Note: the PDK is modified. The flow below ran on ASAP7 with modified .lib files, in which the cells' delays, pin capacitances and power were randomly rescaled. The results are therefore not those of the original ASAP7. The other PDK files (.lef, .gds, wire RC) are unchanged.

==> config.mk <==
export PLATFORM = asap7
export DESIGN_NAME = mem_port_arbiter
export DESIGN_NICKNAME = d
export VERILOG_FILES = /design/src/rtl/mem_port_arbiter.sv
export SDC_FILE = /design/constraint.sdc
export NUM_CORES = 1
export LEC_CHECK = 0
export BUFFER_PORTS_ARGS = -buffer_cell BUFx2_ASAP7_75t_R
export CORE_ASPECT_RATIO = 1.25
export CORE_MARGIN = 1
export CORE_UTILIZATION = 51
export CORNER = WC
export CTS_CLUSTER_DIAMETER = 40
export DETAILED_ROUTE_END_ITERATION = 6
export MAX_ROUTING_LAYER = M5
export PLACE_DENSITY = 0.9
export SLEW_MARGIN = 40
export SYNTH_ARGS = -nofsm -noshare
export SYNTH_HDL_FRONTEND = slang
export SYNTH_SLANG_ARGS = --single-unit
export WC_NLDM_LIB_FILES = /design/modified/asap7sc7p5t_AO_RVT_SS_nldm_211120.lib /design/modified/asap7sc7p5t_INVBUF_RVT_SS_nldm_220122.lib /design/modified/asap7sc7p5t_OA_RVT_SS_nldm_211120.lib /design/modified/asap7sc7p5t_SIMPLE_RVT_SS_nldm_211120.lib /design/modified/asap7sc7p5t_SEQ_RVT_SS_nldm_220123.lib
==> constraint.sdc <==
# times in ps, capacitances in fF
create_clock -name clk -period 570 [get_ports clk]
set_input_delay 171 -clock clk [delete_from_list [all_inputs] [get_ports clk]]
set_output_delay 171 -clock clk [all_outputs]
set_load 3 [all_outputs]
==> src/rtl/mem_port_arbiter.sv <==
// Arbitrates a single-ported unified memory between instruction fetch and the data port.
// Data wins by default; a saturating starvation counter forces a fetch grant periodically.
module mem_port_arbiter #(
  parameter int unsigned WIDTH        = 32,
  parameter int unsigned STARVE_LIMIT = 4
) (
  input  logic             clk,
  input  logic             rst,

  input  logic             i_req,
  input  logic [WIDTH-1:0] i_addr,
  output logic [WIDTH-1:0] i_rdata,
  output logic             i_ready,

  input  logic             d_req,
  input  logic             d_we,
  input  logic [WIDTH-1:0] d_addr,
  input  logic [WIDTH-1:0] d_wdata,
  output logic [WIDTH-1:0] d_rdata,
  output logic             d_ready,

  output logic             m_req,
  output logic             m_we,
  output logic [WIDTH-1:0] m_addr,
  output logic [WIDTH-1:0] m_wdata,
  input  logic [WIDTH-1:0] m_rdata,
  input  logic             m_ack,

  output logic             stall_if,
  output logic             stall_mem
);

  localparam logic [3:0] StarveLimit = 4'(STARVE_LIMIT);

  typedef enum logic [1:0] {StIdle, StIServ, StDServ} state_e;

  state_e           state_q, state_d;
  logic [3:0]       starve_cnt_q, starve_cnt_d;
  logic             m_req_q, m_req_d;
  logic             m_we_q, m_we_d;
  logic [WIDTH-1:0] m_addr_q, m_addr_d;
  logic [WIDTH-1:0] m_wdata_q, m_wdata_d;
  logic             grant_data, grant_instr;

  // Fetch only loses to data while the starvation budget is not yet spent.
  assign grant_data  = d_req && (!i_req || (starve_cnt_q < StarveLimit));
  assign grant_instr = i_req && !grant_data;

  always_ff @(posedge clk) begin
    if (rst) begin
      state_q      <= StIdle;
      starve_cnt_q <= 4'd0;
      m_req_q      <= 1'b0;
      m_we_q       <= 1'b0;
      m_addr_q     <= '0;
      m_wdata_q    <= '0;
    end else begin
      state_q      <= state_d;
      starve_cnt_q <= starve_cnt_d;
      m_req_q      <= m_req_d;
      m_we_q       <= m_we_d;
      m_addr_q     <= m_addr_d;
      m_wdata_q    <= m_wdata_d;
    end
  end

  always_comb begin
    state_d      = state_q;
    starve_cnt_d = starve_cnt_q;
    m_req_d      = m_req_q;
    m_we_d       = m_we_q;
    m_addr_d     = m_addr_q;
    m_wdata_d    = m_wdata_q;
    unique case (state_q)
      StIdle: begin
        if (grant_data) begin
          state_d   = StDServ;
          m_req_d   = 1'b1;
          m_we_d    = d_we;
          m_addr_d  = d_addr;
          m_wdata_d = d_wdata;
          if (!i_req) begin
            starve_cnt_d = 4'd0;
          end else if (starve_cnt_q != StarveLimit) begin
            starve_cnt_d = starve_cnt_q + 4'd1;
          end
        end else if (grant_instr) begin
          state_d      = StIServ;
          m_req_d      = 1'b1;
          m_we_d       = 1'b0;
          m_addr_d     = i_addr;
          m_wdata_d    = '0;
          starve_cnt_d = 4'd0;
        end else begin
          m_req_d      = 1'b0;
          starve_cnt_d = 4'd0;
        end
      end
      StIServ, StDServ: begin
        // Returning to idle for one cycle lets a requester drop req after ready.
        if (m_ack) begin
          state_d = StIdle;
          m_req_d = 1'b0;
        end
      end
      default: state_d = StIdle;
    endcase
  end

  always_comb begin
    i_ready = m_ack && (state_q == StIServ);
    d_ready = m_ack && (state_q == StDServ);
  end

  assign m_req     = m_req_q;
  assign m_we      = m_we_q;
  assign m_addr    = m_addr_q;
  assign m_wdata   = m_wdata_q;
  assign i_rdata   = m_rdata;
  assign d_rdata   = m_rdata;
  assign stall_if  = i_req & ~i_ready;
  assign stall_mem = d_req & ~d_ready;

endmodule
==> asap7_excerpts/config.mk <==
# Some lines of asap7/config.mk
# A value set with ?= is a default, which the design's own settings replace.
export DONT_USE_CELLS          = *x1p*_ASAP7* *xp*_ASAP7*
export DONT_USE_CELLS          += SDF* ICG*
export PLACE_DENSITY ?= 0.60
export MIN_ROUTING_LAYER       ?= M2
export MIN_CLK_ROUTING_LAYER   ?= M4
export MAX_ROUTING_LAYER       ?= M7
==> asap7_excerpts/tech.lef <==
# Some lines of asap7/lef/asap7_tech_1x_201209.lef
LAYER M1
  TYPE ROUTING ;
  DIRECTION VERTICAL ;
  PITCH 0.036 ;
  WIDTH 0.018 ;
END M1
LAYER M2
  TYPE ROUTING ;
  DIRECTION HORIZONTAL ;
  WIDTH 0.018 ;
  PITCH 0.045 0.036 ;
END M2
LAYER M3
  TYPE ROUTING ;
  DIRECTION VERTICAL ;
  PITCH 0.036 ;
  WIDTH 0.018 ;
END M3
LAYER M4
  TYPE ROUTING ;
  DIRECTION HORIZONTAL ;
  PITCH 0.048 ;
  WIDTH 0.024 ;
END M4
LAYER M5
  TYPE ROUTING ;
  DIRECTION VERTICAL ;
  PITCH 0.048 ;
  WIDTH 0.024 ;
END M5
LAYER M6
  TYPE ROUTING ;
  DIRECTION HORIZONTAL ;
  PITCH 0.064 ;
  WIDTH 0.032 ;
END M6
LAYER M7
  TYPE ROUTING ;
  DIRECTION VERTICAL ;
  PITCH 0.064 ;
  WIDTH 0.032 ;
  TYPE ROUTING ;
  DIRECTION VERTICAL ;
END M7
# Some lines of asap7/lef/asap7sc7p5t_28_R_1x_220121a.lef
SITE asap7sc7p5t
  CLASS CORE ;
  SIZE 0.054 BY 0.270 ;
END asap7sc7p5t
==> asap7_excerpts/setRC.tcl <==
# Some lines of asap7/setRC.tcl
# Resistance in kohm and capacitance in fF, per um of wire. Final timing uses extracted values instead.
set_layer_rc -layer M2 -resistance 4.62311E-02 -capacitance 1.84542E-01
set_layer_rc -layer M3 -resistance 3.63251E-02 -capacitance 1.53955E-01
set_layer_rc -layer M4 -resistance 2.03083E-02 -capacitance 1.89434E-01
set_layer_rc -layer M5 -resistance 1.93005E-02 -capacitance 1.71593E-01
set_layer_rc -layer M6 -resistance 1.18619E-02 -capacitance 1.76146E-01
set_layer_rc -layer M7 -resistance 1.25311E-02 -capacitance 1.47030E-01
set_wire_rc -signal -resistance 3.23151E-02 -capacitance 1.73323E-01
set_wire_rc -clock -resistance 5.13971E-02 -capacitance 1.44549E-01
==> asap7_excerpts/modified/cells.lib <==
/* Modified .lib (not the original ASAP7 values) */
/* An excerpt, not the whole library; the values are the modified ones that the flow read. Cells:
   for some kinds of gate, the type with the most total area after synthesis of the first run. It
   also covers part of the worst setup path after synthesis of the first run. Delay tables are given
   for some arcs of that path, cut to the rows and columns near its slews and loads. The other
   tables are samples, cut to their first index points. All files have the units and conditions of
   the first. Other cells, attributes and tables are omitted. */
/* /design/modified/asap7sc7p5t_AO_RVT_SS_nldm_211120.lib (modified) */
library (asap7sc7p5t_AO_RVT_SS_nldm_211120) {
  delay_model : table_lookup;
  capacitive_load_unit (1,ff);
  leakage_power_unit : "1pW";
  time_unit : "1ps";
  voltage_unit : "1V";
  nom_voltage : 0.63;
  lu_table_template (delay_template_7x7_x1) {
    variable_1 : input_net_transition;
    variable_2 : total_output_net_capacitance;
  }
  cell (AO21x1_ASAP7_75t_R) {
    area : 0.08748;
    leakage_power () {
      value : 1005.21;
    }
    pin (Y) {
      direction : output;
      function : "(A1 * A2) + (B)";
      timing () {
        related_pin : "A1";
        timing_sense : positive_unate;
        timing_type : combinational;
        cell_rise (delay_template_7x7_x1) {
          index_1 ("5, 10, 20");
          index_2 ("0.72, 1.44");
          values ( \
            "15.9448, 19.3377", \
            "16.7607, 20.1557", \
            "18.3388, 21.7116" \
          );
        }
      }
    }
    pin (A1) {
      direction : input;
      capacitance : 0.483636;
      rise_capacitance : 0.483636;
      fall_capacitance : 0.476636;
    }
    pin (A2) {
      direction : input;
      capacitance : 0.496557;
      rise_capacitance : 0.496333;
      fall_capacitance : 0.496557;
    }
    pin (B) {
      direction : input;
      capacitance : 0.497393;
      rise_capacitance : 0.493821;
      fall_capacitance : 0.497393;
    }
  }
}
/* /design/modified/asap7sc7p5t_INVBUF_RVT_SS_nldm_220122.lib (modified) */
library (asap7sc7p5t_INVBUF_RVT_SS_nldm_211120) {
  lu_table_template (delay_template_7x7_x1) {
    variable_1 : input_net_transition;
    variable_2 : total_output_net_capacitance;
  }
  power_lut_template (power_template_7x7_x1) {
    variable_1 : input_transition_time;
    variable_2 : total_output_net_capacitance;
  }
  cell (BUFx2_ASAP7_75t_R) {
    area : 0.0729;
    leakage_power () {
      value : 1640.73;
    }
    pin (Y) {
      direction : output;
      function : "A";
      timing () {
        related_pin : "A";
        timing_sense : positive_unate;
        timing_type : combinational;
        cell_rise (delay_template_7x7_x1) {
          index_1 ("10, 20, 40");
          index_2 ("5.76, 11.52, 23.04");
          values ( \
            "43.658, 63.5475, 102.649", \
            "47.5303, 67.3418, 106.563", \
            "54.7749, 74.4974, 113.728" \
          );
        }
      }
      internal_power () {
        related_pin : "A";
        rise_power (power_template_7x7_x1) {
          index_1 ("5, 10, 20");
          index_2 ("1.44, 2.88");
          values ( \
            "0.123241, 0.128854", \
            "0.121537, 0.126962", \
            "0.117788, 0.122386" \
          );
        }
      }
    }
    pin (A) {
      direction : input;
      capacitance : 0.5065;
      rise_capacitance : 0.5065;
      fall_capacitance : 0.506375;
    }
  }
  cell (BUFx3_ASAP7_75t_R) {
    area : 0.08748;
    pin (Y) {
      direction : output;
      function : "A";
      timing () {
        related_pin : "A";
        timing_sense : positive_unate;
        timing_type : combinational;
        cell_fall (delay_template_7x7_x1) {
          index_1 ("5, 10, 20");
          index_2 ("2.88, 5.76, 11.52");
          values ( \
            "29.8794, 35.8827, 46.4507", \
            "31.6076, 37.5863, 48.1783", \
            "35.4849, 41.4782, 52.079" \
          );
        }
      }
    }
    pin (A) {
      direction : input;
      capacitance : 0.587707;
      rise_capacitance : 0.587656;
      fall_capacitance : 0.587707;
    }
  }
  cell (INVx1_ASAP7_75t_R) {
    area : 0.04374;
    leakage_power () {
      value : 685.943;
    }
    pin (Y) {
      direction : output;
      function : "!A";
      timing () {
        related_pin : "A";
        timing_sense : negative_unate;
        timing_type : combinational;
        cell_rise (delay_template_7x7_x1) {
          index_1 ("20, 40");
          index_2 ("0.72, 1.44, 2.88");
          values ( \
            "10.1907, 13.4193, 19.6415", \
            "13.5124, 17.9736, 24.7269" \
          );
        }
      }
    }
    pin (A) {
      direction : input;
      capacitance : 0.833423;
      rise_capacitance : 0.833423;
      fall_capacitance : 0.832481;
    }
  }
}
/* /design/modified/asap7sc7p5t_OA_RVT_SS_nldm_211120.lib (modified) */
library (asap7sc7p5t_OA_RVT_SS_nldm_211120) {
  lu_table_template (delay_template_7x7_x1) {
    variable_1 : input_net_transition;
    variable_2 : total_output_net_capacitance;
  }
  power_lut_template (power_template_7x7_x1) {
    variable_1 : input_transition_time;
    variable_2 : total_output_net_capacitance;
  }
  cell (OA211x2_ASAP7_75t_R) {
    area : 0.11664;
    leakage_power () {
      value : 1257.04;
    }
    pin (Y) {
      direction : output;
      function : "(A1 * B * C) + (A2 * B * C)";
      timing () {
        related_pin : "A1";
        timing_sense : positive_unate;
        timing_type : combinational;
        cell_rise (delay_template_7x7_x1) {
          index_1 ("5, 10");
          index_2 ("1.44, 2.88");
          values ( \
            "23.8354, 27.9458", \
            "24.7095, 28.8098" \
          );
        }
      }
      internal_power () {
        related_pin : "C";
        when : "(!A1 * A2 * B)";
        rise_power (power_template_7x7_x1) {
          index_1 ("5, 10");
          index_2 ("1.44, 2.88");
          values ( \
            "0.118247, 0.121346", \
            "0.117691, 0.120799" \
          );
        }
      }
    }
    pin (A1) {
      direction : input;
      capacitance : 0.579223;
      rise_capacitance : 0.576069;
      fall_capacitance : 0.579223;
    }
    pin (A2) {
      direction : input;
      capacitance : 0.616196;
      rise_capacitance : 0.616196;
      fall_capacitance : 0.61562;
    }
    pin (B) {
      direction : input;
      capacitance : 0.467126;
      rise_capacitance : 0.467126;
      fall_capacitance : 0.460717;
    }
    pin (C) {
      direction : input;
      capacitance : 0.4802;
      rise_capacitance : 0.4802;
      fall_capacitance : 0.471384;
    }
  }
}
/* /design/modified/asap7sc7p5t_SIMPLE_RVT_SS_nldm_211120.lib (modified) */
library (asap7sc7p5t_SIMPLE_RVT_SS_nldm_211120) {
  lu_table_template (delay_template_7x7_x1) {
    variable_1 : input_net_transition;
    variable_2 : total_output_net_capacitance;
  }
  cell (AND4x1_ASAP7_75t_R) {
    area : 0.10206;
    leakage_power () {
      value : 954.546;
    }
    pin (Y) {
      direction : output;
      function : "(A * B * C * D)";
      timing () {
        related_pin : "A";
        timing_sense : positive_unate;
        timing_type : combinational;
        cell_rise (delay_template_7x7_x1) {
          index_1 ("5, 10");
          index_2 ("0.72, 1.44, 2.88");
          values ( \
            "30.9543, 36.1008, 44.8342", \
            "31.7747, 36.9029, 45.5711" \
          );
        }
      }
    }
    pin (A) {
      direction : input;
      capacitance : 0.757694;
      rise_capacitance : 0.756792;
      fall_capacitance : 0.757694;
    }
    pin (B) {
      direction : input;
      capacitance : 0.699989;
      rise_capacitance : 0.699989;
      fall_capacitance : 0.687921;
    }
    pin (C) {
      direction : input;
      capacitance : 0.695013;
      rise_capacitance : 0.695013;
      fall_capacitance : 0.680846;
    }
    pin (D) {
      direction : input;
      capacitance : 0.721279;
      rise_capacitance : 0.721279;
      fall_capacitance : 0.705279;
    }
  }
  cell (MAJx2_ASAP7_75t_R) {
    area : 0.13122;
    leakage_power () {
      value : 1856.55;
    }
    pin (Y) {
      direction : output;
      function : "(A * B) + (A * C) + (B * C)";
      timing () {
        related_pin : "A";
        timing_sense : positive_unate;
        timing_type : combinational;
        cell_rise (delay_template_7x7_x1) {
          index_1 ("5, 10, 20");
          index_2 ("1.44, 2.88");
          values ( \
            "24.0996, 28.5756", \
            "25.2589, 29.7225", \
            "27.6887, 32.1425" \
          );
        }
      }
    }
    pin (A) {
      direction : input;
      capacitance : 0.700409;
      rise_capacitance : 0.700048;
      fall_capacitance : 0.700409;
    }
    pin (B) {
      direction : input;
      capacitance : 1.31825;
      rise_capacitance : 1.30767;
      fall_capacitance : 1.31825;
    }
    pin (C) {
      direction : input;
      capacitance : 1.1121;
      rise_capacitance : 1.1121;
      fall_capacitance : 1.10995;
    }
  }
  cell (NAND2x1_ASAP7_75t_R) {
    area : 0.08748;
    leakage_power () {
      value : 693.532;
    }
    pin (Y) {
      direction : output;
      function : "(!A) + (!B)";
      timing () {
        related_pin : "A";
        timing_sense : negative_unate;
        timing_type : combinational;
        cell_rise (delay_template_7x7_x1) {
          index_1 ("5, 10, 20");
          index_2 ("0.72, 1.44");
          values ( \
            "12.2279, 16.1052", \
            "13.5711, 17.4817", \
            "16.461, 20.3478" \
          );
        }
      }
    }
    pin (A) {
      direction : input;
      capacitance : 1.26711;
      rise_capacitance : 1.26711;
      fall_capacitance : 1.22262;
    }
    pin (B) {
      direction : input;
      capacitance : 1.26649;
      rise_capacitance : 1.26636;
      fall_capacitance : 1.26649;
    }
  }
  cell (NOR2x1_ASAP7_75t_R) {
    area : 0.08748;
    leakage_power () {
      value : 1217.28;
    }
    pin (Y) {
      direction : output;
      function : "(!A * !B)";
      timing () {
        related_pin : "A";
        timing_sense : negative_unate;
        timing_type : combinational;
        cell_fall (delay_template_7x7_x1) {
          index_1 ("40, 80");
          index_2 ("2.88, 5.76");
          values ( \
            "31.645, 43.8809", \
            "43.2927, 57.6594" \
          );
        }
      }
    }
    pin (A) {
      direction : input;
      capacitance : 1.07183;
      rise_capacitance : 1.04092;
      fall_capacitance : 1.07183;
    }
    pin (B) {
      direction : input;
      capacitance : 1.08945;
      rise_capacitance : 1.08945;
      fall_capacitance : 1.08748;
    }
  }
  cell (OR5x1_ASAP7_75t_R) {
    area : 0.11664;
    leakage_power () {
      value : 925.337;
    }
    pin (Y) {
      direction : output;
      function : "(A) + (B) + (C) + (D) + (E)";
      timing () {
        related_pin : "A";
        timing_sense : positive_unate;
        timing_type : combinational;
        cell_rise (delay_template_7x7_x1) {
          index_1 ("5, 10");
          index_2 ("0.72, 1.44, 2.88");
          values ( \
            "18.7576, 22.7804, 30.2952", \
            "20.1775, 24.2039, 31.7283" \
          );
        }
      }
    }
    pin (A) {
      direction : input;
      capacitance : 0.603822;
      rise_capacitance : 0.603822;
      fall_capacitance : 0.60122;
    }
    pin (B) {
      direction : input;
      capacitance : 0.543424;
      rise_capacitance : 0.535629;
      fall_capacitance : 0.543424;
    }
    pin (C) {
      direction : input;
      capacitance : 0.541493;
      rise_capacitance : 0.531345;
      fall_capacitance : 0.541493;
    }
    pin (D) {
      direction : input;
      capacitance : 0.543092;
      rise_capacitance : 0.53114;
      fall_capacitance : 0.543092;
    }
    pin (E) {
      direction : input;
      capacitance : 0.589587;
      rise_capacitance : 0.576399;
      fall_capacitance : 0.589587;
    }
  }
}
/* /design/modified/asap7sc7p5t_SEQ_RVT_SS_nldm_220123.lib (modified) */
library (asap7sc7p5t_SEQ_RVT_SS_nldm_220123) {
  lu_table_template (delay_template_7x7) {
    variable_1 : input_net_transition;
    variable_2 : total_output_net_capacitance;
  }
  power_lut_template (passive_power_template_7x1) {
    variable_1 : input_transition_time;
  }
  cell (DFFHQNx1_ASAP7_75t_R) {
    area : 0.2916;
    leakage_power () {
      value : 2738.97;
    }
    pin (QN) {
      direction : output;
      function : "IQN";
      timing () {
        related_pin : "CLK";
        timing_sense : non_unate;
        timing_type : rising_edge;
        cell_rise (delay_template_7x7) {
          index_1 ("5, 10");
          index_2 ("0.72, 1.44, 2.88");
          values ( \
            "62.0042, 68.8812, 80.1421", \
            "63.6305, 70.5029, 81.7691" \
          );
        }
      }
    }
    pin (CLK) {
      direction : input;
      capacitance : 0.464504;
      rise_capacitance : 0.46443;
      fall_capacitance : 0.464504;
      internal_power () {
        when : "(!D * !QN)";
        fall_power (passive_power_template_7x1) {
          index_1 ("5, 10, 20");
          values ( \
            "0.261755, 0.260535, 0.258159" \
          );
        }
      }
    }
    pin (D) {
      direction : input;
      capacitance : 0.545715;
      rise_capacitance : 0.545715;
      fall_capacitance : 0.539403;
    }
    ff (IQN,IQNN) {
      clocked_on : "CLK";
      next_state : "!D";
    }
  }
}
The following results are with the modified .lib, not the original.
Use of the excerpt's cells after synthesis of the first run
{"cell_type": "DFFHQNx1", "count": 71, "area_um2": 20.704}
{"cell_type": "OA211x2", "count": 67, "area_um2": 7.815}
{"cell_type": "BUFx2", "count": 97, "area_um2": 7.071}
{"cell_type": "NOR2x1", "count": 62, "area_um2": 5.424}
{"cell_type": "AND4x1", "count": 32, "area_um2": 3.266}
{"cell_type": "INVx1", "count": 74, "area_um2": 3.237}
{"cell_type": "BUFx3", "count": 9, "area_um2": 0.787}
{"cell_type": "AO21x1", "count": 3, "area_um2": 0.262}
{"cell_type": "NAND2x1", "count": 2, "area_um2": 0.175}
{"cell_type": "MAJx2", "count": 1, "area_um2": 0.131}
{"cell_type": "OR5x1", "count": 1, "area_um2": 0.117}
{"cell_type": "other types (10)", "count": 94, "area_um2": 14.070}
{"cell_type": "all cells", "count": 513, "area_um2": 63.058}

Slew, load and delay along the worst setup path after synthesis of the first run
Ideal clock, no wire load.
{"block": "synth_launch", "path_kind": "input to output", "input_arrival_ps": 171.0}
{"cell_type": "BUFx3", "arc": "A -> Y", "edge_in_out": "fall -> fall", "in_slew_ps": 0.0, "load_fF": 5.72, "arc_delay_ps": 34.1, "t_out_ps": 205.1}
{"cell_type": "INVx1", "arc": "A -> Y", "edge_in_out": "fall -> rise", "in_slew_ps": 27.9, "load_fF": 2.61, "arc_delay_ps": 20.5, "t_out_ps": 225.5}
{"cell_type": "BUFx2", "arc": "A -> Y", "edge_in_out": "rise -> rise", "in_slew_ps": 29.0, "load_fF": 6.67, "arc_delay_ps": 53.9, "t_out_ps": 279.4}
{"cell_type": "NOR2x1", "arc": "A -> Y", "edge_in_out": "rise -> fall", "in_slew_ps": 55.9, "load_fF": 3.00, "arc_delay_ps": 36.8, "t_out_ps": 316.2}
{"block": "synth_path_end", "arrival_time_ps": 316.2, "t_required_ps": 399.0, "slack_ps": 82.8}

The following results are with the modified .lib, not the original.
==> results of run 1 <==
-- where the power goes --
group | switching, µW | total [µW] | internal [µW]
combinational | 44.5 | 78.3 | 33.3
sequential | 8.00 | 81.6 | 73.4
clock | 44.7 | 66.9 | 22.1
-- kinds of logic after synthesis --
logic type | after synthesis
compound gates | 141
simple gates | 112
buf+inv | 188
fa+ha+maj | 1
flops | 71
-- worst reg2reg max path: stages, from the launching register on --
cell and delay [ps]:
DFFHQNx1 121, OA211x2 83, BUFx5 89, NOR2x1 39, OA31x2 30
-- flip-flops by register name, summed over array words and instances (netlist names) --
name          count
m_addr           32
m_req             1
m_wdata          32
m_we              1
starve_cnt_q      3
state_q           2
-- synth_stat cells, drive strengths merged --
library cell and n:
AND3 8, AND2 1, DFFHQN 71, OA31 32
OA21 37, MAJ 1, INV 74, NAND2 2
OA211 67, AO21 3, NOR2 68, BUF 114
AO33 1, AOI21 1, AND4 32, OR5 1
-- cells in the final DEF (no fill, tap or decap), drive strengths merged, types with 2 or more instances in the layout --
cell and n:
INV 80, BUF 195, OA31 32, OA21 37, AO21 3, DFFHQN 71, AND4 32, AND3 8
OA211 67, NAND2 2, NOR2 68
-- path summary, 6_finish.rpt --
path	depth (start not counted)	endpoint	slack, ps
setup / recovery	4	stall_mem	59
hold / removal	2	starve_cnt_q[2]$_SDFFE_PP0P_	84
setup reg to reg	4	m_addr[2]$_SDFFE_PP0P_	192
hold reg to reg	2	starve_cnt_q[2]$_SDFFE_PP0P_	89
-- metrics by stage --
step | hold WS [ps] | std cells | power [µW] | utilization [%]
2_1_floorplan | 90.0 | 513 | 153 | -
3_3_place_gp | 90.3 | 671 | 159 | 58.3
3_5_place_dp | 93.1 | 671 | 160 | 58.3
4_1_cts | 80.8 | 686 | 226 | 59.4
5_1_grt | 77.4 | 690 | 235 | 60.3
6_report | 83.9 | 690 | 227 | 60.3
-- final cells by class --
class / instances / share of cell area, %
clock inverter: 6 / 0.564
timing repair buffer: 186 / 20.1
multi-input combinational: 254 / 41.3
sequential: 71 / 28.6
clock buffer: 9 / 1.27
inverter: 74 / 4.51
tap: 90 / 3.63
-- layer usage --
metal | global-route usage, % | wire length, µm | vias to the layer above
M1 | - | - | 1838
M2 | 20.2 | 489 | 2414
M3 | 19.1 | 677 | 348
M4 | 3.54 | 164 | 205
M5 | 5.68 | 127 | 0
M6 | - | 0 | 0
M7 | - | 0 | -
==> results.json, run 1 <==
{
  "grt_pass1_wl_um": 2190,
  "hold_viol": 0,
  "grt_max_degree": 69,
  "numClockSinks": 71,
  "cts_root_buf": "BUFx4",
  "layout.nets": 730,
  "critPathArrivalTime_ps": 340,
  "syn_avg_cell_area_um2": 0.123,
  "crit_slowest_cell": "DFFHQNx1",
  "vias": 4805,
  "crit_family": "flip-flops",
  "post-route-period-util_pct": 89.7,
  "setup_ws_ps": 58.8,
  "post-place-ws_ps": 97.5,
  "start_util_pct": 52.5,
  "wl_um": 1460,
  "postRouteAntennaNets": 0,
  "fin_tns_setup_ps": 0,
  "clk_latency_ps": 97,
  "synth_adder_area_share_pct": 0.208,
  "synth-seq-area-share_pct": 32.8,
  "rsz0062_at_grt": "false",
  "first_iter_violations": 100,
  "setup_viol": 0,
  "clkSlewWorstSetupHoldPaths_ps": 39,
  "slew-limit-headroom_pct": 41.9,
  "rows": 45,
  "ys_ff_latch": 71,
  "wl_per_cell_um": 2.11,
  "crit_path_max_fanout": 9,
  "crit_start": "state_q[1]$_SDFFE_PP0P_",
  "cts_buffer_depth": 2,
  "ios": 268,
  "core_area_um2": 120,
  "synth_area_um2": 63.1,
  "grtUsageTotal_pct": 12.8,
  "grt_pass1_vias": 4682,
  "crit_type": "flip-flop to output port",
  "ctsHoldBuffers": 0,
  "synth_fp_nets": 647,
  "gr-total-overflow": 0,
  "synth_compound_area_share_pct": 30.3,
  "maxCapViolCount": 0,
  "portBuffers": 171,
  "p_leak_uw": 0.709,
  "multi_input_area_um2": 29.9,
  "die_y_um": 14.4,
  "placed_cell_area_um2": 70.0,
  "r2r-start": "state_q[0]$_SDFFE_PP0P_",
  "timing.fmax_ghz": 1.96,
  "synth_cell_types": 21,
  "synth_warnings": 1,
  "cts.htree.levels": 3,
  "final_area_um2": 72.4,
  "regArea_um2": 20.7,
  "die_w_um": 11.9,
  "path_buf_inv": 2,
  "synth_comb_area_leader": "compound AO/OA/AOI/OAI gates",
  "synth-simple-area-share_pct": 16.9,
  "cts_inserted_buffers": 9,
  "max_slew.worst_pin.slew_ps": 186,
  "cts_tree": "done",
  "nFillCells": 564,
  "cp.required_ps": 399,
  "cts_setup_buffers": 0,
  "die_area_um2": 172,
  "gp_congestion": 0.584,
  "start_kind": "flip-flop",
  "finClkSkew_ps": 5.62,
  "place_hpwl_um": 1050,
  "yosys.area.top_type": "DFFHQNx1",
  "syn_inst": 513,
  "hp-class": "input pin to flip-flop",
  "power.density_nw_per_um2": 3130,
  "synth_top_area_share_pct": 32.8,
  "yosys-top-cells-area": "DFFHQNx1, OA211x2, BUFx2, OA31x2, NOR2x1",
  "cp_cell_sequence": "INVx1 > AND3x1 > NOR2x1 > BUFx2",
  "vias_per_cell": 6.96,
  "slowest_delay_ps": 118,
  "dr.pass1.iters": 4,
  "drc_errors": 0,
  "cts-resized-gates": 0,
  "ir_drop_v": 0.00160,
  "antenna_cells": 0,
  "hold_start": "rst",
  "crit_path_end_kind": "output port",
  "synth_xor_xnor_area_share_pct": 0,
  "status": "completed",
  "period_minus_slack_ps": 511,
  "slew_violations": 0,
  "area_delta_synth_final_pct": 14.8,
  "drive_gt1_share_pct": 58.2
}
Note: power is estimated with default switching activity, not from simulation.
==> run 2, diff against run 1 <==
- PLACE_DENSITY: 0.9 -> 0.92
The following results are with the modified .lib, not the original.
==> run 2 against run 1 <==
Clock power is 4.3% higher; critical path depth stayed put; sequential cell count did not move; cell area up 1.1%; core utilization up 0.66 points; clock-buffer cell count grew 1; hold slack improved by 3.5 ps; die area unchanged; via count increased by 0.79%; combinational power down 0.8%; sequential share of layout area shrank 0.31 points; sequential power about the same; largest cell class unchanged; largest power group unchanged.
==> results.json, run 2 (synthesis gave the netlist of run 1 again) <==
{
  "status": "completed",
  "final_cell_mix": "BUFx2, INVx1, DFFHQNx1",
  "wl_um": 1430,
  "cp.required_ps": 399,
  "cts-resized-gates": 0,
  "grt_pass1_wl_um": 2190,
  "grt_max_degree": 69,
  "antenna_cells": 0,
  "setup_viol": 0,
  "crit_path_end_kind": "output port",
  "layout.cells.non_filler": 692,
  "numClockSinks": 71,
  "dr.pass1.iters": 4,
  "place_hpwl_um": 1020,
  "portBuffers": 171,
  "hp-class": "input pin to flip-flop",
  "vias_per_cell": 7.00,
  "crit_path_max_fanout": 9,
  "rows": 45,
  "start_kind": "flip-flop",
  "ctsHoldBuffers": 0,
  "gp_congestion": 0.603,
  "area_delta_synth_final_pct": 16.0,
  "wl_per_cell_um": 2.07,
  "die_w_um": 11.9,
  "setup_ws_ps": 53.1,
  "cts_root_buf": "BUFx4",
  "cts.htree.levels": 3,
  "grtUsageTotal_pct": 12.6,
  "p_leak_uw": 0.732,
  "drive_gt1_share_pct": 58.3,
  "crit_slowest_cell": "DFFHQNx1",
  "die_y_um": 14.4,
  "cts_tree": "done",
  "nFillCells": 593,
  "start_util_pct": 52.5,
  "crit_type": "flip-flop to output port",
  "power.density_nw_per_um2": 3130,
  "regArea_um2": 20.7,
  "multi_input_area_um2": 29.9,
  "critPathArrivalTime_ps": 346,
  "gr-total-overflow": 0,
  "ir_drop_v": 0.00140,
  "rsz0062_at_grt": "false",
  "dp_cells": 672,
  "cts_setup_buffers": 0,
  "placed_cell_area_um2": 70.5,
  "postRouteAntennaNets": 0,
  "timing.fmax_ghz": 1.93,
  "finClkSkew_ps": 5.07,
  "fin_tns_setup_ps": 0,
  "core_area_um2": 120,
  "layout_commonest_cell": "BUFx2",
  "slew_violations": 0,
  "maxCapViolCount": 0,
  "slowest_delay_ps": 125,
  "grt_pass1_vias": 4724,
  "first_iter_violations": 98,
  "cts_inserted_buffers": 9,
  "die_area_um2": 172,
  "final_area_um2": 73.1,
  "cts_buffer_depth": 2,
  "drc_errors": 0,
  "rrSetupSlack_ps": 202,
  "clk_latency_ps": 97,
  "vias": 4843,
  "slew-limit-headroom_pct": 42.6,
  "layout.nets": 731,
  "max_slew.worst_pin.slew_ps": 184,
  "post-place-ws_ps": 103,
  "cp_cell_sequence": "INVx1 > AND3x1 > NOR2x1 > BUFx2",
  "post-route-period-util_pct": 90.7,
  "finalPower_uw": 229,
  "hold_viol": 0,
  "period_minus_slack_ps": 517,
  "clkSlewWorstSetupHoldPaths_ps": 39,
  "ios": 268
}
-- run 2: changes by cell type in the layout (fill, tap and decap cells not counted), sizes merged --
cell / change
BUF: +2
-- run 2: per-layer routing --
metal	share of wire [%]	wire (µm)	global-route usage (%)
M2	34	491	20.5
M3	46	659	18.4
M4	11	164	3.50
M5	8.2	118	5.42
M6	0	0	-
M7	0	0	-
-- run 2: layout make-up --
type / count / share of cell area, %
clock buffer: 10 / 1.36
timing repair buffer: 187 / 20.8
sequential: 71 / 28.3
tap: 90 / 3.59
clock inverter: 6 / 0.598
multi-input combinational: 254 / 40.9
inverter: 74 / 4.46
-- run 2: worst max-delay path: cells and delay by family (launching register included) --
kind / cells / cell delay (ps)
DFF: 1 / 125
buffers and inverters: 2 / 68
and+or+nand+nor: 2 / 54
-- run 2: where the power goes --
group / total [µW] / leakage (µW) / switching [µW] / internal, µW
registers: 81.6 / 0.168 / 8.00 / 73.4
logic: 77.7 / 0.544 / 44.4 / 32.8
clock network: 69.8 / 0.0199 / 46.2 / 23.6
total: 229 / 0.732 / 98.6 / 130
-- run 2: path summary, 6_finish.rpt --
path,startpoint,to,cells past startpoint
worst max-delay path,state_q[0]$_SDFFE_PP0P_,stall_if,4
worst min-delay path,rst,starve_cnt_q[2]$_SDFFE_PP0P_,2
worst max register to register,state_q[0]$_SDFFE_PP0P_,m_wdata[17]$_SDFFE_PP0P_,4
worst min register to register,starve_cnt_q[1]$_SDFFE_PP0P_,starve_cnt_q[2]$_SDFFE_PP0P_,2
-- run 2: per-stage QoR --
| stage | hold WS (ps) | utilization [%] |
|---|---|---|
| 2_1_floorplan | 90.0 | - |
| 3_3_place_gp | 90.9 | 58.7 |
| 3_5_place_dp | 93.1 | 58.7 |
| 4_1_cts | 82.9 | 59.9 |
| 5_1_grt | 80.8 | 60.9 |
| 6_report | 87.4 | 60.9 |
==> run 3, diff against run 2 <==
- CORE_UTILIZATION: 51 -> 50
- PLACE_DENSITY: 0.92 -> 0.91
The following results are with the modified .lib, not the original.
==> run 3 against run 2 <==
Via count decreased by 0.45%; sequential cell count unchanged; critical path depth unchanged; first-iteration DRC count increased by 2.0%; combinational power decreased by 0.6%; core utilization decreased by 2.5 points; sequential power about the same; highest routed layer unchanged.
==> results.json, run 3 (synthesis gave the netlist of run 1 again) <==
{
  "first_iter_violations": 100,
  "grt_pass1_wl_um": 2200,
  "gp_congestion": 0.574,
  "crit_start": "state_q[0]$_SDFFE_PP0P_",
  "power.density_nw_per_um2": 3090,
  "post-route-period-util_pct": 89.1,
  "drive_gt1_share_pct": 58.2,
  "status": "completed",
  "hp-class": "input pin to flip-flop",
  "cp_cell_sequence": "INVx1 > AND3x1 > NOR2x1 > BUFx2",
  "vias_per_cell": 6.97,
  "hold_viol": 0,
  "holdWs_ps": 88.0,
  "drc_errors": 0,
  "rsz0062_at_grt": "false",
  "clk_latency_ps": 96,
  "ctsHoldBuffers": 0,
  "setup_viol": 0,
  "slew-limit-headroom_pct": 39.4,
  "critPathArrivalTime_ps": 337,
  "layout_commonest_cell": "BUFx2",
  "ios": 268,
  "slew_violations": 0,
  "p_leak_uw": 0.713,
  "area_delta_synth_final_pct": 14.9,
  "finClkSkew_ps": 5.87,
  "cts_root_buf": "BUFx4",
  "postRouteAntennaNets": 0,
  "crit_slowest_cell": "DFFHQNx1",
  "layout.nets": 730,
  "regArea_um2": 20.7,
  "dr.pass1.iters": 4,
  "crit_type": "flip-flop to output port",
  "gr-total-overflow": 0,
  "vias": 4821,
  "whs_path_depth": 2,
  "finalPower_uw": 224,
  "cts.htree.levels": 3,
  "portBuffers": 171,
  "cp.depth": 4,
  "clkSlewWorstSetupHoldPaths_ps": 35,
  "start_kind": "flip-flop",
  "hold_start": "rst",
  "start_util_pct": 50.8,
  "cts_tree": "done",
  "die_y_um": 14.6,
  "cts-resized-gates": 0,
  "grt_max_degree": 68,
  "cts_setup_buffers": 0,
  "grtUsageTotal_pct": 12.4,
  "die_area_um2": 175,
  "period_minus_slack_ps": 508,
  "maxCapViolCount": 0,
  "fin_tns_setup_ps": 0,
  "grt_pass1_vias": 4772,
  "wl_per_cell_um": 2.04,
  "r2r-start": "starve_cnt_q[2]$_SDFFE_PP0P_",
  "cts_inserted_buffers": 9,
  "die_w_um": 12.0,
  "antenna_cells": 0,
  "cts_buffer_depth": 2,
  "numClockSinks": 71,
  "cp.required_ps": 399,
  "rows": 46,
  "place_hpwl_um": 1040,
  "multi_input_area_um2": 29.9,
  "path_buf_inv": 2,
  "slowest_delay_ps": 121,
  "crit_path_max_fanout": 9,
  "timing.fmax_ghz": 1.97,
  "rr_worst_depth": 4,
  "nFillCells": 655,
  "crit_family": "flip-flops",
  "final_cell_mix": "BUFx2, INVx1, DFFHQNx1",
  "ir_drop_v": 0.00132,
  "core_area_um2": 124,
  "crit_path_end_kind": "output port",
  "max_slew.worst_pin.slew_ps": 194,
  "wl_um": 1420
}
## run 3: cell type report
| cell class | count | area share, % |
|---|---|---|
| clock buffers | 11 | 1.53 |
| clock inverters | 4 | 0.322 |
| inverters | 74 | 4.51 |
| multi-input cells | 254 | 41.3 |
| flip-flops and latches | 71 | 28.6 |
| well taps | 92 | 3.70 |
| repair buffers | 186 | 20.1 |
## run 3: path summary, 6_finish.rpt
kind / slack (ps) / end
setup / recovery: 62 / stall_if
hold / removal: 88 / starve_cnt_q[2]$_SDFFE_PP0P_
setup reg to reg: 157 / m_addr[2]$_SDFFE_PP0P_
hold reg to reg: 94 / starve_cnt_q[2]$_SDFFE_PP0P_
## run 3: worst reg2reg max path, stage delays in order, from the launching register on
cell and delay, ps:
DFFHQNx3 159, NAND2x1 81, BUFx6f 72, AND4x1 60
OA31x2 25
## run 3: report_power, final
group | switching [µW] | leakage [µW] | internal [µW]
Combinational | 44.2 | 0.527 | 32.5
Sequential | 8.02 | 0.168 | 73.6
Clock | 40.2 | 0.0181 | 24.5
Total | 92.4 | 0.713 | 131
## run 3: routing by layer
metal | GRT usage, % | share of wire, % | vias up | wire [µm]
M2 | 18.0 | 33 | 2460 | 474
M5 | 5.16 | 8.4 | 0 | 119
M3 | 19.8 | 48 | 325 | 685
M7 | - | 0 | - | 0
M4 | 3.53 | 9.6 | 198 | 136
M6 | - | 0 | 0 | 0
M1 | - | - | 1838 | -
## run 3: stage by stage
| step | instance area (µm²) | setup WS [ps] | std cells | util (%) |
|---|---|---|---|---|
| 2_1_floorplan | 63.1 | 82.8 | 513 | - |
| 3_3_place_gp | 70.0 | 103 | 671 | 56.4 |
| 3_5_place_dp | 70.0 | 99.8 | 671 | 56.4 |
| 4_1_cts | 71.3 | 60.9 | 686 | 57.5 |
| 5_1_grt | 72.4 | 47.0 | 692 | 58.4 |
| 6_report | 72.4 | 62.0 | 692 | 58.4 |
